**src/rtl/pipe_hazard_ctrl_if.sv**
```systemverilog
// rtl/pipe_hazard_ctrl_if.sv - hazard inputs and stage enable/clear controls of the pipeline sequencer
interface pipe_hazard_ctrl_if #(
    parameter int PERF_W = 16
);
    logic [4:0]        rs1_d;
    logic [4:0]        rs2_d;
    logic [4:0]        rd_e;
    logic              mem_read_e;
    logic              pc_src_e;
    logic              mem_req_m;
    logic              mem_ready;
    logic              err_clr;
    logic              en_pc;
    logic              en_fd;
    logic              clr_fd;
    logic              en_de;
    logic              clr_de;
    logic              en_em;
    logic              clr_em;
    logic              en_mw;
    logic              clr_mw;
    logic              mem_err;
    logic [PERF_W-1:0] stall_cnt;

    modport master (
        output rs1_d, rs2_d, rd_e, mem_read_e, pc_src_e, mem_req_m, mem_ready, err_clr,
        input  en_pc, en_fd, clr_fd, en_de, clr_de, en_em, clr_em, en_mw, clr_mw,
        input  mem_err, stall_cnt
    );

    modport slave (
        input  rs1_d, rs2_d, rd_e, mem_read_e, pc_src_e, mem_req_m, mem_ready, err_clr,
        output en_pc, en_fd, clr_fd, en_de, clr_de, en_em, clr_em, en_mw, clr_mw,
        output mem_err, stall_cnt
    );
endinterface

```
**src/rtl/pipe_hazard_ctrl.sv**
```systemverilog
// rtl/pipe_hazard_ctrl.sv - load-use/flush/memory-wait sequencer for the 5-stage pipeline registers
module pipe_hazard_ctrl #(
    parameter int WAIT_MAX = 15,
    parameter int CNT_W    = 4,
    parameter int PERF_W   = 16
) (
    input  logic              clk,
    input  logic              rst_n,
    pipe_hazard_ctrl_if.slave bus
);
    typedef enum logic [1:0] {RUN, MEM_WAIT, ERR} state_t;

    localparam logic [CNT_W-1:0] WAIT_LIM = CNT_W'(WAIT_MAX);

    state_t            state, state_nxt;
    logic [CNT_W-1:0]  wait_cnt, wait_nxt;
    logic              err_q, err_nxt;
    logic [PERF_W-1:0] stall_q;
    logic              mem_stall;
    logic              lu;

    assign mem_stall = bus.mem_req_m & ~bus.mem_ready;
    assign lu        = bus.mem_read_e & (bus.rd_e != 5'd0) &
                       ((bus.rd_e == bus.rs1_d) | (bus.rd_e == bus.rs2_d));

    always_comb begin
        state_nxt  = state;
        wait_nxt   = wait_cnt;
        err_nxt    = err_q;
        bus.en_pc  = 1'b1;
        bus.en_fd  = 1'b1;
        bus.en_de  = 1'b1;
        bus.en_em  = 1'b1;
        bus.en_mw  = 1'b1;
        bus.clr_fd = 1'b0;
        bus.clr_de = 1'b0;
        bus.clr_em = 1'b0;
        bus.clr_mw = 1'b0;

        // A frozen pipeline (mem wait, timeout, error) drops every enable at once.
        if ((state == RUN && mem_stall) ||
            (state == MEM_WAIT && !bus.mem_ready) ||
            (state == ERR)) begin
            bus.en_pc = 1'b0;
            bus.en_fd = 1'b0;
            bus.en_de = 1'b0;
            bus.en_em = 1'b0;
            bus.en_mw = 1'b0;
        end else if (bus.pc_src_e) begin
            bus.clr_fd = 1'b1;
            bus.clr_de = 1'b1;
        end else if (lu) begin
            bus.en_pc  = 1'b0;
            bus.en_fd  = 1'b0;
            bus.clr_de = 1'b1;
        end

        case (state)
            RUN: begin
                if (mem_stall) begin
                    state_nxt = MEM_WAIT;
                    wait_nxt  = CNT_W'(1);
                end
            end
            MEM_WAIT: begin
                if (bus.mem_ready) begin
                    state_nxt = RUN;
                    wait_nxt  = '0;
                end else if (wait_cnt < WAIT_LIM) begin
                    wait_nxt = wait_cnt + CNT_W'(1);
                end else begin
                    bus.clr_mw = 1'b1;
                    state_nxt  = ERR;
                    err_nxt    = 1'b1;
                end
            end
            ERR: begin
                if (bus.err_clr) begin
                    state_nxt = RUN;
                    wait_nxt  = '0;
                    err_nxt   = 1'b0;
                end
            end
            default: begin
                state_nxt = RUN;
                wait_nxt  = '0;
            end
        endcase
    end

    always_ff @(posedge clk or negedge rst_n) begin
        if (!rst_n) begin
            state    <= RUN;
            wait_cnt <= '0;
            err_q    <= 1'b0;
        end else begin
            state    <= state_nxt;
            wait_cnt <= wait_nxt;
            err_q    <= err_nxt;
        end
    end

    // Saturating so long-running perf sampling never sees a wrap.
    always_ff @(posedge clk or negedge rst_n) begin
        if (!rst_n) begin
            stall_q <= '0;
        end else if (!bus.en_pc && stall_q != {PERF_W{1'b1}}) begin
            stall_q <= stall_q + PERF_W'(1);
        end
    end

    assign bus.mem_err   = err_q;
    assign bus.stall_cnt = stall_q;
endmodule
```
**src/flat_wrapper.sv**
```systemverilog
// flat-port wrapper written by rule: the top's interface ports become plain ports
module pipe_hazard_ctrl_flat 
#(
    parameter int WAIT_MAX = 15,
    parameter int CNT_W    = 4,
    parameter int PERF_W   = 16
)
  (clk, rst_n, bus_rs1_d, bus_rs2_d, bus_rd_e, bus_mem_read_e, bus_pc_src_e, bus_mem_req_m, bus_mem_ready, bus_err_clr, bus_en_pc, bus_en_fd, bus_clr_fd, bus_en_de, bus_clr_de, bus_en_em, bus_clr_em, bus_en_mw, bus_clr_mw, bus_mem_err, bus_stall_cnt);
  pipe_hazard_ctrl_if #(.PERF_W(PERF_W)) bus_i ();
  input  logic clk;
  input  logic rst_n;
  input wire logic [$bits(bus_i.rs1_d)-1:0] bus_rs1_d;
  input wire logic [$bits(bus_i.rs2_d)-1:0] bus_rs2_d;
  input wire logic [$bits(bus_i.rd_e)-1:0] bus_rd_e;
  input wire logic [$bits(bus_i.mem_read_e)-1:0] bus_mem_read_e;
  input wire logic [$bits(bus_i.pc_src_e)-1:0] bus_pc_src_e;
  input wire logic [$bits(bus_i.mem_req_m)-1:0] bus_mem_req_m;
  input wire logic [$bits(bus_i.mem_ready)-1:0] bus_mem_ready;
  input wire logic [$bits(bus_i.err_clr)-1:0] bus_err_clr;
  output wire logic [$bits(bus_i.en_pc)-1:0] bus_en_pc;
  output wire logic [$bits(bus_i.en_fd)-1:0] bus_en_fd;
  output wire logic [$bits(bus_i.clr_fd)-1:0] bus_clr_fd;
  output wire logic [$bits(bus_i.en_de)-1:0] bus_en_de;
  output wire logic [$bits(bus_i.clr_de)-1:0] bus_clr_de;
  output wire logic [$bits(bus_i.en_em)-1:0] bus_en_em;
  output wire logic [$bits(bus_i.clr_em)-1:0] bus_clr_em;
  output wire logic [$bits(bus_i.en_mw)-1:0] bus_en_mw;
  output wire logic [$bits(bus_i.clr_mw)-1:0] bus_clr_mw;
  output wire logic [$bits(bus_i.mem_err)-1:0] bus_mem_err;
  output wire logic [$bits(bus_i.stall_cnt)-1:0] bus_stall_cnt;
  assign bus_i.rs1_d = bus_rs1_d;
  assign bus_i.rs2_d = bus_rs2_d;
  assign bus_i.rd_e = bus_rd_e;
  assign bus_i.mem_read_e = bus_mem_read_e;
  assign bus_i.pc_src_e = bus_pc_src_e;
  assign bus_i.mem_req_m = bus_mem_req_m;
  assign bus_i.mem_ready = bus_mem_ready;
  assign bus_i.err_clr = bus_err_clr;
  assign bus_en_pc = bus_i.en_pc;
  assign bus_en_fd = bus_i.en_fd;
  assign bus_clr_fd = bus_i.clr_fd;
  assign bus_en_de = bus_i.en_de;
  assign bus_clr_de = bus_i.clr_de;
  assign bus_en_em = bus_i.en_em;
  assign bus_clr_em = bus_i.clr_em;
  assign bus_en_mw = bus_i.en_mw;
  assign bus_clr_mw = bus_i.clr_mw;
  assign bus_mem_err = bus_i.mem_err;
  assign bus_stall_cnt = bus_i.stall_cnt;
  pipe_hazard_ctrl #(.WAIT_MAX(WAIT_MAX), .CNT_W(CNT_W), .PERF_W(PERF_W)) u_core (.clk(clk), .rst_n(rst_n), .bus(bus_i));
endmodule
```
**config.mk**
```make
export PLATFORM = asap7
export DESIGN_NAME = pipe_hazard_ctrl_flat
export DESIGN_NICKNAME = d
export VERILOG_FILES = /design/src/rtl/pipe_hazard_ctrl_if.sv /design/src/rtl/pipe_hazard_ctrl.sv /design/src/flat_wrapper.sv
export SDC_FILE = /design/constraint.sdc
export NUM_CORES = 1
export LEC_CHECK = 0
export ABC_AREA = 1
export BUFFER_PORTS_ARGS = -buffer_cell BUFx2_ASAP7_75t_R
export CAP_MARGIN = 20
export CORE_ASPECT_RATIO = 1.5
export CORE_UTILIZATION = 47
export CORNER = BC
export CTS_CLUSTER_SIZE = 40
export DETAILED_ROUTE_END_ITERATION = 8
export PLACE_DENSITY = 0.75
export SLEW_MARGIN = 20
export SYNTH_ARGS = -nofsm -noshare
export SYNTH_HDL_FRONTEND = slang
export SYNTH_SLANG_ARGS = --single-unit
```
**constraint.sdc**
```tcl
# times in ps, capacitances in fF
create_clock -name clk -period 205 [get_ports clk]
set_clock_uncertainty 10 [all_clocks]
set_input_delay 20.5 -clock clk [delete_from_list [all_inputs] [get_ports clk]]
set_output_delay 20.5 -clock clk [all_outputs]
set_load 1 [all_outputs]
```
==> qor.csv, run 1 <==
stage,metric,value,unit
outcome,status,finished with violations,
outcome,violations,setup timing,
timing,drv_slew,0,
synth,avgSynthCellArea,0.136,um2
layout,final_util,0.655,
floorplanning,die_h,11.1,um
worst_setup_path,regToRegSetupSlack,-10,ps
flow_run,cap_viol_max_count,0,
layout,layoutNonFillerInstCount,351,
clock_network,cts_buffer_depth,2,
place,place_hpwl,387,um
place,place_inst,333,
layout,drive_above_1_share,0.442,
floorplanning,rows,33,
place,placed_cell_area,32.7,um2
synth,synthCells,190,
routing,antenna_left,0,
power_and_ir_drop,total_power,866,uW
global_route,grt_max_degree,24,
routing,drt_iter0_markers,11,
global_route,grt_pass1_wl,825,um
synth,syn_area,25.8,um2
synth,synth.yosys.seq_area_share,0.338,
worst_setup_path,cp.arrival,196,ps
global_route,grt_usage,0.0705,
layout,area_growth,35.8,%
synth,synthTopCellsByCount,"28 x INVx1, 27 x OAI21x1, 23 x DFFASRHQNx1",
synth,yosysWarningCount,1,
worst_setup_path,cp.depth,8,
clock_network,clk_pin_slew,30,ps
timing,fin_ws,-21.8,ps
routing,wl_m3,256,um
worst_setup_path,path_class,register to output port,
worst_setup_path,critPathMaxFanout,3,
layout,nNetsFinal,308,
worst_setup_path,r2r_start,u_core.state[0],
synth,ys_types,28,
floorplanning,design.die.area,89.1,um2
worst_setup_path,crit_slowest_cell,DFFASRHQNx1,
timing,timing.fmax,4410,MHz
global_route,grt_pass1_vias,1923,
clock_network,cts_made_buffers,3,
routing,routed_via_density,5.33,
routing,wl_per_cell,1.36,um
timing,min_period,227,ps
worst_setup_path,setup.worst_path.end_class,output port,
timing,rsz0062_at_grt,true,
clock_network,cts.sinks,23,
power_and_ir_drop,peakVddDrop,5.80,mV
routing,wirelength_m2,164,um
worst_setup_path,path_buf_inv,4,
synth,synth.most_common_cell,INVx1,
worst_setup_path,cpLargestDelayFamily,flip-flops,
timing,setup_viol,24,
global_route,grt-ovfl-total,0,
power_and_ir_drop,p_per_area,24700,mW/mm2
synth,ys_ff_latch,23,
floorplanning,coreArea,53.4,um2
routing,first_pass_iters,3,
worst_setup_path,path_common_cell,INVx2,
worst_setup_path,path_cells,NAND2x2 -> AOI21x1 -> INVx2 -> OA21x2 -> INVx2 -> BUFx6f -> AO21x1 -> BUFx3,
clock_network,clk_latency,37,ps
worst_setup_path,reg2regPathDepth,10,
routing,via_count,1870,
synth,synth.top_cell.area_share,0.338,
floorplanning,fp.dieW,8.05,um
clock_network,htree_levels,1,
timing,finalCritPeriodShare,1.11,
place,port_buffers,46,
routing,drt_wl_total,478,um
worst_setup_path,critPathLaunchType,register,
synth,synth_top_cell_by_area,DFFASRHQNx1,
synth,async_reset_ff_frac,1.00,
floorplanning,io_pins,48,
synth,yosys-top-cells-area,"DFFASRHQNx1 34%, XOR2x2 13%, OAI21x1 12%, NOR2x1 5.1%, INVx1 4.8%",
place,gp_congestion,0.529,
timing,tightest_slew,77.5,ps
layout,finalInstanceArea,35.0,um2
worst_setup_path,cp.required,175,ps
floorplanning,start_util,0.483,
worst_setup_path,timing.rr.end,u_core.bus.stall_cnt[9],
synth,ys_dominant_reg_cell,DFFASRHQNx1,
timing,hold_violations,0,
power_and_ir_drop,leakage,0.0201,uW
routing,wl_m4,45,um
layout,insertedDiodeCount,0,
clock_network,cts_root_buffer,BUFx2,
place,pre_cts_ws,2.42,ps
clock_network,cts_tree,done,
routing,drc_errors,0,
hold_path,hold_path_class,primary input to async pin,
worst_setup_path,slowest_delay,54,ps
timing,maxSlewHeadroom,0.758,
through the flow:
step / hold slack (ps) / setup TNS (ps)
2_1_floorplan: -6.40 / -62.6
3_3_place_gp: 23.6 / 0
3_5_place_dp: 23.2 / 0
4_1_cts: 1.68 / -170
5_1_grt: 1.55 / -372
6_report: 1.15 / -214
final cells by class:
| type | count | area, um2 |
|---|---|---|
| fillers | 319 | 18.4 |
| multi-input cells | 125 | 14.8 |
| flip-flops and latches | 23 | 8.72 |
| repair buffers | 76 | 6.55 |
| well taps | 66 | 1.92 |
| inverters | 33 | 1.52 |
| tie cells | 24 | 1.05 |
| clock buffers | 4 | 0.452 |
worst reg2reg max path, stage delays in order, from the launching register on:
cell         delay, ps
DFFASRHQNx1         54
NAND2x2             16
AOI21x1             11
INVx2                7
OA21x2              21
INVx2                8
BUFx3               14
AOI21x1             17
BUFx3               21
NOR2x1               9
AOI21x1             11
flip-flops by register name, indices dropped and copies added (netlist names):
name,flops
u_core.wait_cnt,4
u_core.bus.mem_err,1
u_core.bus.stall_cnt,16
u_core.state,2
per-layer routing:
metal	GRT usage	vias up	part of all wire
M4	0.0284	18	0.094
M3	0.159	75	0.54
M6	0	0	0
M2	0.136	1009	0.34
M5	0.0182	0	0.025
M7	0	-	0
M1	-	768	-
repair_timing:
item	in CTS	in global routing
setup buffers	7	2
gates resized for setup	15	2
hold buffers	4	0
endpoints found under the setup margin	18	24
pin swaps	13	8
endpoints found under the hold margin	26	0
cloned	1	0
cells by family after synthesis:
family / synth area share
xor+xnor: 0.143
flops: 0.338
buf+inv: 0.0905
compound gates: 0.216
simple gates: 0.209
other cells: 0.00339
cells in the final DEF (no fill, tap or decap), drive strengths merged, types with 5 or more instances in the layout:
| cell type | instances |
|---|---|
| BUF | 80 |
| DFFASRHQN | 23 |
| NAND2 | 13 |
| AO21 | 7 |
| XOR2 | 21 |
| AND2 | 5 |
| AOI21 | 8 |
| TIEHI | 23 |
| NOR2 | 17 |
| NAND3 | 5 |
| INV | 33 |
| OAI21 | 27 |
power breakdown:
part,total (uW),switching [uW],internal [uW]
logic,552,260,292
clock network,106,52.7,53.1
registers,208,34.1,174
worst max-delay path by stage:
stage	slack (ps)	endpoint	start
2_1_floorplan	-6	u_core.bus.stall_cnt[10]	u_core.state[1]
3_3_place_gp	4	u_core.bus.stall_cnt[6]	u_core.bus.stall_cnt[3]
3_5_place_dp	2	u_core.bus.stall_cnt[6]	u_core.bus.stall_cnt[3]
4_1_cts	-22	bus_clr_de	u_core.state[0]
5_1_grt	-28	bus_clr_de	u_core.state[1]
6_report	-22	bus_clr_de	u_core.state[0]
No activity file was read; power rests on OpenSTA's default activity.
==> run 2: changes to the inputs <==
- CORE_ASPECT_RATIO: 1.5 -> 1.2
- MAX_ROUTING_LAYER: not set -> M5
- SKIP_LAST_GASP: not set -> 1
==> qor.csv, run 2 (synthesized netlist as in run 1, its figures left out) <==
stage,metric,value,unit,change
floorplanning,fp.dieW,8.76,um,+8.9%
global_route,grt_pass1_wl,833,um,+0.97%
routing,first_pass_iters,3,,unchanged
hold_path,hold_path_class,primary input to async pin,,
power_and_ir_drop,clkPwrFrac,0.125,,+0.003
global_route,grt_pass1_vias,1999,,+4.0%
place,place_hpwl,389,um,+0.36%
layout,nFillCells,306,,-4.1%
place,pre_cts_ws,4.15,ps,+1.73 ps
outcome,violations,setup timing,,
worst_setup_path,slowest_delay,55,ps,about the same
layout,insertedDiodeCount,0,,unchanged
timing,final.setup.tns,-233,ps,-19.6 ps
floorplanning,die_h,10.1,um,-8.6%
flow_run,cap_viol_max_count,0,,unchanged
routing,drt_wl_total,494,um,+3.3%
routing,routed_via_density,5.64,,+5.8%
clock_network,cts_tree,done,,
global_route,gr-usage-m4,0.0158,,-0.0126
outcome,status,finished with violations,,
power_and_ir_drop,combPwrFrac,0.636,,about the same
floorplanning,design.die.area,88.6,um2,-0.54%
floorplanning,coreArea,52.4,um2,-1.8%
timing,timing.fmax,4370,MHz,-0.88%
floorplanning,start_util,0.492,,+0.00899
clock_network,cts_buffer_depth,2,,unchanged
global_route,grt_usage,0.0935,,+0.0230
clock_network,cts_root_buffer,BUFx2,,
layout,nNetsFinal,314,,+1.9%
worst_setup_path,setup.worst_path.end_class,output port,,
clock_network,clk_latency,37,ps,about the same
timing,rsz0062_at_grt,true,,
routing,via_count,1968,,+5.2%
clock_network,cts.sinks,23,,unchanged
worst_setup_path,crit_slowest_cell,DFFASRHQNx1,,
global_route,m2_usage,0.139,,+0.00373
layout,final_common_cell,BUFx2,,
power_and_ir_drop,p_switching,352,uW,+1.7%
power_and_ir_drop,sw_frac_of_total,0.405,,+0.00504
worst_setup_path,path_cells,NAND2x2 -> AOI21x1 -> INVx2 -> OA21x2 -> NOR2x2 -> BUFx3 -> AO21x1 -> BUFx3,,
routing,antenna_left,0,,unchanged
global_route,grt-ovfl-total,0,,unchanged
global_route,use_m3,0.165,,+0.00557
power_and_ir_drop,p_int,517,uW,-0.44%
clock_network,cts_made_buffers,3,,unchanged
worst_setup_path,path_class,register to output port,,
power_and_ir_drop,pwr-share-seq,0.239,,about the same
power_and_ir_drop,total_power,869,uW,+0.41%
timing,finalCritPeriodShare,1.12,,+0.00984
worst_setup_path,path_common_cell,BUFx3,,
worst_setup_path,critPathLaunchType,register,,
power_and_ir_drop,peakVddDrop,5.82,mV,+0.39%
clock_network,clk_pin_slew,32,ps,about the same
global_route,grt_max_degree,24,,unchanged
routing,drc_errors,0,,unchanged
place,port_buffers,46,,unchanged
layout,drive_above_1_share,0.457,,+0.0149
layout,largest_reg_flops,16,,unchanged
routing,wl_per_cell,1.42,um,+3.9%
timing,min_period,229,ps,+2.02 ps
worst_setup_path,regToRegSetupSlack,-12,ps,-2 ps
layout,area_growth,36.9,%,
routing,drt_iter0_markers,17,,+6
timing,setup_viol,24,,unchanged
floorplanning,io_pins,48,,unchanged
timing,drv_slew,0,,unchanged
worst_setup_path,cp.arrival,198,ps,+2 ps
clock_network,htree_levels,1,,unchanged
place,gp_congestion,0.576,,+9.0%
worst_setup_path,cp.required,175,ps,about the same
power_and_ir_drop,p_per_area,24600,mW/mm2,-0.42%
layout,mostFrequentLayoutCells,"47 x BUFx2, 29 x BUFx3, 28 x INVx1",,
timing,fin_ws,-23.8,ps,-2.02 ps
timing,tightest_slew,77.4,ps,-0.0926 ps
timing,hold_violations,0,,unchanged
floorplanning,rows,29,,-12%
timing,maxSlewHeadroom,0.758,,about the same
global_route,busiest_layer,M3,,
worst_setup_path,critPathMaxFanout,3,,unchanged
power_and_ir_drop,leakage,0.0207,uW,+3.1%
-- run 2: cell types whose count changed in the layout (fill, tap and decap cells not counted), sizes merged --
cell  before  now
BUF       80   86
-- run 2: final cells by class --
class                      count  area (um2)  share of cell area
tap                           58        1.69              0.0479
timing repair buffer          82        7.06               0.200
multi-input combinational    125        14.8               0.420
sequential                    23        8.72               0.247
inverter                      33        1.52              0.0430
clock buffer                   4       0.452              0.0128
tie                           24        1.05              0.0297
-- run 2: per-layer routing --
| metal | wire length [um] | vias to the layer above |
|---|---|---|
| M3 | 259 | 98 |
| M7 | 0 | - |
| M1 | - | 780 |
| M4 | 38 | 32 |
| M2 | 166 | 1058 |
| M5 | 28 | 0 |
| M6 | 0 | 0 |
-- run 2: worst max-delay path: cells and delay by family, from the launching register on --
kind,cells,cell delay [ps]
compound gates,3,48
buf+inv,3,33
flops,1,55
simple gates,2,25
-- run 2: what timing repair did --
item	in CTS	in global routing
hold buffers	4	0
setup buffers	10	3
endpoints found under the setup margin	12	25
pin swaps	10	13
gates resized for setup	13	4
cloned	1	0
endpoints found under the hold margin	26	0
-- run 2: metrics by stage --
step | area [um2] | std cells | hold WS, ps | utilization
floorplan | 26.8 | 212 | -6.40 | -
global route | 35.3 | 349 | 1.36 | 0.673
finish | 35.3 | 349 | 1.44 | 0.673
global placement | 32.8 | 328 | 24.1 | 0.626
CTS | 34.9 | 347 | 2.39 | 0.666
detailed placement | 32.8 | 328 | 24.2 | 0.626
-- run 2: power groups by stage --
stage / Sequential, uW / Combinational, uW / Clock, uW
final: 208 / 553 / 109
after global routing: 211 / 579 / 114
after CTS: 208 / 538 / 109
after detailed placement: 214 / 455 / 0
after global placement: 212 / 452 / 0
after floorplan: 219 / 338 / 0
-- run 2: worst paths after layout --
check | from | to | cells after the start
max reg2reg | u_core.state[1] | u_core.bus.stall_cnt[9] | 10
max in group asynchronous | rst_n | u_core.bus.stall_cnt[10] | 3
min reg2reg | u_core.bus.stall_cnt[15] | u_core.bus.stall_cnt[15] | 1
min | rst_n | u_core.bus.stall_cnt[3] | 3
max | u_core.state[1] | bus_clr_de | 8
min in group clk | bus_err_clr | u_core.state[1] | 4
